**config.mk**
```make
export PLATFORM = asap7
export DESIGN_NAME = busca_instrucao_flat
export DESIGN_NICKNAME = d
export VERILOG_FILES = /design/src/rtl/zepto_pkg.sv /design/src/rtl/busca_instrucao_if.sv /design/src/rtl/busca_instrucao.sv /design/src/flat_wrapper.sv
export SDC_FILE = /design/constraint.sdc
export NUM_CORES = 1
export LEC_CHECK = 0
export BUFFER_PORTS_ARGS = -buffer_cell BUFx4_ASAP7_75t_R
export CORE_MARGIN = 2
export CORE_UTILIZATION = 42
export CORNER = BC
export DETAILED_ROUTE_END_ITERATION = 10
export PLACE_DENSITY_LB_ADDON = 0.25
export SKIP_CTS_REPAIR_TIMING = 1
export SLEW_MARGIN = 15
export SYNTH_ARGS = -nofsm -noshare
export SYNTH_HDL_FRONTEND = slang
export SYNTH_SLANG_ARGS = --single-unit
```
**constraint.sdc**
```tcl
# times in ps, capacitances in fF
create_clock -name i_clk -period 185 [get_ports i_clk]
set_clock_uncertainty 20 [all_clocks]
set_input_delay 37 -clock i_clk [delete_from_list [all_inputs] [get_ports i_clk]]
set_output_delay 37 -clock i_clk [all_outputs]
set_load 5 [all_outputs]
```
**src/rtl/zepto_pkg.sv**
```systemverilog
// zepto_pkg: definitions shared by the instruction-fetch stage.
//   DATA_W / ADDR_W : default instruction word and PC widths
//   estado_t        : fetch FSM states (OCIOSO, REQ, ENTREGA)
//   PC_INC          : step added to the PC when an instruction is consumed
package zepto_pkg;

    localparam int DATA_W = 16;
    localparam int ADDR_W = 16;

    localparam logic [ADDR_W-1:0] PC_INC = 1;

    typedef enum logic [1:0] {
        OCIOSO  = 2'd0,
        REQ     = 2'd1,
        ENTREGA = 2'd2
    } estado_t;

endpackage

```
**src/rtl/busca_instrucao_if.sv**
```systemverilog
// busca_instrucao_if: bus bundle around the fetch stage.
//   PC side      : pc_atual (PC reg output), pc_prox (PC reg data input)
//   memory side  : mem_addr, mem_req -> ; mem_ack, mem_rdata <-
//   decoder side : instr, instr_valid -> ; instr_ready <-
//   redirect     : desvio, desvio_alvo <-
// master = fetch stage, slave = environment (PC reg, memory, decoder).
interface busca_instrucao_if;
    import zepto_pkg::*;

    logic [ADDR_W-1:0] pc_atual;
    logic [ADDR_W-1:0] pc_prox;
    logic [ADDR_W-1:0] mem_addr;
    logic              mem_req;
    logic              mem_ack;
    logic [DATA_W-1:0] mem_rdata;
    logic [DATA_W-1:0] instr;
    logic              instr_valid;
    logic              instr_ready;
    logic              desvio;
    logic [ADDR_W-1:0] desvio_alvo;

    modport master (
        input  pc_atual, mem_ack, mem_rdata, instr_ready, desvio, desvio_alvo,
        output pc_prox, mem_addr, mem_req, instr, instr_valid
    );

    modport slave (
        output pc_atual, mem_ack, mem_rdata, instr_ready, desvio, desvio_alvo,
        input  pc_prox, mem_addr, mem_req, instr, instr_valid
    );

endinterface

```
**src/rtl/busca_instrucao.sv**
```systemverilog
// busca_instrucao: instruction-fetch stage between the PC register and decoder.
//   i_clk : system clock, rising edge
//   i_rst : asynchronous active-high reset
//   bus   : busca_instrucao_if.master (PC, memory req/ack, decoder valid/ready,
//           redirect)
// The PC register loads pc_prox every clock, so pc_prox must echo pc_atual
// whenever fetch is not advancing or redirecting.
module busca_instrucao
    import zepto_pkg::*;
(
    input  logic               i_clk,
    input  logic               i_rst,
    busca_instrucao_if.master  bus
);

    estado_t           r_estado;
    logic [DATA_W-1:0] r_instr;

    logic              w_req;
    logic              w_valid;
    logic              w_handshake;
    logic              w_ack_ok;
    logic [ADDR_W-1:0] w_pc_inc;
    logic [ADDR_W-1:0] w_pc_prox;

    // A redirect kills both handshakes in the cycle it is asserted.
    assign w_req       = (r_estado == REQ)     & ~bus.desvio;
    assign w_valid     = (r_estado == ENTREGA) & ~bus.desvio;
    assign w_handshake = w_valid & bus.instr_ready;
    assign w_ack_ok    = w_req & bus.mem_ack;

    // Natural ADDR_W-bit wrap: 0xFFFF + 1 -> 0x0000.
    assign w_pc_inc = bus.pc_atual + PC_INC;

    always_comb begin
        w_pc_prox = bus.pc_atual;
        if (bus.desvio)
            w_pc_prox = bus.desvio_alvo;
        else if (w_handshake)
            w_pc_prox = w_pc_inc;
    end

    always_ff @(posedge i_clk or posedge i_rst) begin
        if (i_rst) begin
            r_estado <= OCIOSO;
            r_instr  <= '0;
        end else if (bus.desvio) begin
            // Any ack in this cycle is dropped; refetch from the new target.
            r_estado <= REQ;
        end else begin
            case (r_estado)
                OCIOSO:  r_estado <= REQ;
                REQ: begin
                    if (w_ack_ok) begin
                        r_instr  <= bus.mem_rdata;
                        r_estado <= ENTREGA;
                    end
                end
                ENTREGA: begin
                    if (w_handshake)
                        r_estado <= REQ;
                end
                default: r_estado <= OCIOSO;
            endcase
        end
    end

    assign bus.mem_req     = w_req;
    assign bus.mem_addr    = bus.pc_atual;
    assign bus.instr       = r_instr;
    assign bus.instr_valid = w_valid;
    assign bus.pc_prox     = w_pc_prox;

endmodule

```
**src/flat_wrapper.sv**
```systemverilog
// flat-port wrapper written by rule: the top's interface ports become plain ports
module busca_instrucao_flat import zepto_pkg::*;
  (i_clk, i_rst, bus_pc_atual, bus_mem_ack, bus_mem_rdata, bus_instr_ready, bus_desvio, bus_desvio_alvo, bus_pc_prox, bus_mem_addr, bus_mem_req, bus_instr, bus_instr_valid);
  busca_instrucao_if bus_i ();
  input  logic i_clk;
  input  logic i_rst;
  input wire logic [$bits(bus_i.pc_atual)-1:0] bus_pc_atual;
  input wire logic [$bits(bus_i.mem_ack)-1:0] bus_mem_ack;
  input wire logic [$bits(bus_i.mem_rdata)-1:0] bus_mem_rdata;
  input wire logic [$bits(bus_i.instr_ready)-1:0] bus_instr_ready;
  input wire logic [$bits(bus_i.desvio)-1:0] bus_desvio;
  input wire logic [$bits(bus_i.desvio_alvo)-1:0] bus_desvio_alvo;
  output wire logic [$bits(bus_i.pc_prox)-1:0] bus_pc_prox;
  output wire logic [$bits(bus_i.mem_addr)-1:0] bus_mem_addr;
  output wire logic [$bits(bus_i.mem_req)-1:0] bus_mem_req;
  output wire logic [$bits(bus_i.instr)-1:0] bus_instr;
  output wire logic [$bits(bus_i.instr_valid)-1:0] bus_instr_valid;
  assign bus_i.pc_atual = bus_pc_atual;
  assign bus_i.mem_ack = bus_mem_ack;
  assign bus_i.mem_rdata = bus_mem_rdata;
  assign bus_i.instr_ready = bus_instr_ready;
  assign bus_i.desvio = bus_desvio;
  assign bus_i.desvio_alvo = bus_desvio_alvo;
  assign bus_pc_prox = bus_i.pc_prox;
  assign bus_mem_addr = bus_i.mem_addr;
  assign bus_mem_req = bus_i.mem_req;
  assign bus_instr = bus_i.instr;
  assign bus_instr_valid = bus_i.instr_valid;
  busca_instrucao u_core (.i_clk(i_clk), .i_rst(i_rst), .bus(bus_i));
endmodule
```
==> results.txt <==
----------------------------------------------------
[Run]
  Maximum capacitance violations ... 0

[Die]
  Area of the core ... around 55 sq um
  Die boundary height ... approximately 12 microns
  Row count ... 27
  Die Span X ... between 10 and 15 microns
  Starting Density ... 0.441
  Die area ... between 100 and 150 sq um
  Number of top-level design ports ... 103

[Clock network]
  Cell at the root of the clock tree ... BUFx2_ASAP7_75t_R
  CTS H-Tree Depth ... 1
  TritonCTS Sinks ... 18
  Clock insertion delay at the later pin of the skew report ... ~34 ps
  Number of buffers created by CTS ... 3
  Clock tree from TritonCTS ... built
  Clock Tree Buf Depth ... 2
  Clock-pin slew of the registers on the worst-case setup and hold paths ... 24 ps

[Drt]
  Number of vias after detailed routing ... around 2300
  Drt via density ... 5.91
  Count of unresolved DRC violations after routing ... 0
  Total wire length ... 746 microns
  Final antenna-violating net count ... 0
  First-pass DRT Iterations ... 2
  Average wire per cell in the routed design ... roughly 1.9 microns
  Number of DRC violations after detailed-routing iteration 0 ... 110

[Synth]
  Post-synth top area share ... 0.283
  Number of warnings printed during yosys synthesis ... 1
  Main synth FF type ... DFFASRHQNx1_ASAP7_75t_R
  Count of different cell masters after synthesis ... 33
  Mean instance size in the synthesized netlist ... 0.121 sq um
  Dominant cells by area after synthesis ... DFFASRHQNx1_ASAP7_75t_R, OA21x2_ASAP7_75t_R, OR2x2_ASAP7_75t_R
  Gate Count Post-Synth ... 200
  Synthesized cell area ... around 24 sq um
  Register bit total from synthesis ... 18
  Share of synthesized flip-flops with an asynchronous set or reset ... 1.00
  Cell taking the most area after synthesis ... DFFASRHQNx1_ASAP7_75t_R
  Proportion of synthesized chip area in sequential cells ... 0.283

[Timing]
  Total negative setup slack ... -1286 ps
  Final hold violation count ... 0
  Slew headroom ... 0.660
  Ratio of final minimum period to clock period ... 1.48
  Measured slew at the worst slew-check pin ... approximately 110 ps
  Number of max-slew violations in the final report ... 0
  Min Clock Period, post-route ... between 200 and 300 ps
  RSZ-0062 raised after global routing ... true
  Final setup viols ... 18
  Fmax ... 3660 MHz
  Setup slack after layout ... -88.5 ps

[Global route]
  Wire length of the first global-routing pass ... 1.12 mm
  Vias in the first global route ... roughly 2200
  Global routing usage summed across all routing layers ... 0.0636
  Pin count of the biggest net entering global routing ... 19
  Total global routing overflow ... 0

[Placed design]
  PortBufs ... ~100
  Gpl congestion ... roughly 0.57
  Detailed placer's ending HPWL ... 625 microns
  Placed cell areas ... around 39 sq um

[Hold path]
  Hold wc startpoint ... bus_instr_ready
  Type of the worst min-delay path ... in -> reg

[Pwr]
  Pwr per Cell Area ... 16000 nW/um^2
  Overall power consumption ... 656 uW
  IR drop worst, VDD ... about 0.0052 V
  Static leakage ... 0.0269 uW

[Critical path]
  Critical Path AT ... ~220 ps
  Worst endpoint required time ... approximately 130 ps
  Type of element launching the critical path ... flop
  Buffers & Inverters on Critical Path ... 1
  Slowest stage cell on the critical path ... DFFASRHQNx1_ASAP7_75t_R
  CP Capture Type ... primary output
  Cell-by-cell listing of the critical path ... OR2x2 -> OR5x1 -> OA31x2 -> OR3x2 -> BUFx6f
  CP delay by family, top ... simple AND/OR/NAND/NOR gates
  Worst setup path startpoint ... u_core.r_estado[1]$_DFFE_PP0P_
  Type of the worst setup path ... reg -> out
  Maximum single-stage delay on the critical path ... 57 ps
  R2R Path Start ... u_core.r_estado[0]$_DFFE_PP0P_
  Worst-path maximum fanout ... 4

[Final layout]
  Antenna diode count ... 0
  Layout overhead on the synthesized area ... 69.9%
  Total number of nets in the final design ... 394
  Proportion of layout cells with a drive suffix above 1 ... 0.706
  Finished layout cell area ... roughly 40 sq um

[Run status]
  Violations in the final reports ... negative setup slack
  Outcome ... complete, but fails checks

----------------------------------------------------
-- cells in the final DEF, fill, tap and decap left out, drive strengths merged, types with 2 or more instances in the layout --
cell type	count
AOI21	3
AND2	18
DFFASRHQN	18
AND3	11
AO21	10
OR2	22
OA21	19
AO22	2
AND5	6
XOR2	5
INV	31
OA31	7
AND4	9
TIEHI	18
BUF	144
XNOR2	3
NAND2	7
OR3	2
-- registers in the layout (all words and copies together), names as in the netlist --
signal,cells
u_core.bus.instr,16
u_core.r_estado,2
-- stage by stage --
| stage | setup WS [ps] | util | hold slack (ps) | std cells |
|---|---|---|---|---|
| after floorplan | -30.4 | - | 23.8 | 217 |
| after global placement | -55.6 | 0.709 | 28.8 | 382 |
| after detailed placement | -56.6 | 0.709 | 29.0 | 382 |
| after CTS | -90.9 | 0.716 | 4.29 | 386 |
| after global routing | -94.3 | 0.750 | 4.48 | 394 |
| final | -88.5 | 0.750 | 4.75 | 394 |
-- where the power goes --
group	total (uW)	switching, uW	internal (uW)	leakage [uW]
clock	93.0	46.7	46.3	0.000283
sequential	181	10.3	170	0.00220
combinational	383	179	204	0.0244
total	656	236	420	0.0269
-- cell families after synthesis --
| kind of cell | Yosys count | synth area share |
|---|---|---|
| xor+xnor | 8 | 0.0537 |
| simple gates | 77 | 0.313 |
| buf+inv | 54 | 0.138 |
| compound gates | 42 | 0.211 |
| flops | 18 | 0.283 |
| other cells | 1 | 0.00181 |
-- worst min-delay path: cells and delay by family --
| family | cells | cell delay [ps] |
|---|---|---|
| buffers and inverters | 2 | 21 |
| AO/OA/AOI/OAI | 1 | 15 |
-- area by class of cell --
| type | instances | area, sq um |
|---|---|---|
| Fill cell | 291 | 13.7 |
| Sequential cell | 18 | 6.82 |
| Tie cell | 18 | 0.787 |
| Multi-Input combinational cell | 129 | 15.2 |
| Clock buffer | 4 | 0.394 |
| Timing Repair Buffer | 140 | 14.9 |
| Inverter | 31 | 1.40 |
| Tap cell | 54 | 1.57 |
-- synth_stat cells, drive strengths merged (5+ instances only) --
library cell  instances
OA31                  7
OA21                 19
AND4                  9
OR2                  22
DFFASRHQN            18
INV                  31
AO21                 10
AND2                 16
XOR2                  5
AND5                  6
BUF                  23
NAND2                 7
AND3                 11
-- per-layer routing --
metal,global-route usage,vias to the layer above,wire (microns)
M1,-,914,-
M7,0,-,0
M3,0.116,164,330
M4,0.0298,57,80
M5,0.0327,0,63
M2,0.134,1193,272
M6,0,0,0
-- final timing paths --
check | endpoint | slack [ps] | cells past startpoint
hold / removal | u_core.r_estado[1]$_DFFE_PP0P_ | 5 | 3
setup reg to reg | u_core.bus.instr[5]$_DFFE_PP0P_ | 0.03 | 6
setup / recovery | bus_pc_prox[14] | -88 | 5
max in group asynchronous | u_core.bus.instr[2]$_DFFE_PP0P_ | 116 | 2
hold reg to reg | u_core.bus.instr[8]$_DFFE_PP0P_ | 30 | 2
min in group asynchronous | u_core.bus.instr[11]$_DFFE_PP0P_ | 12 | 2
Power figures use the tool's default switching activity.
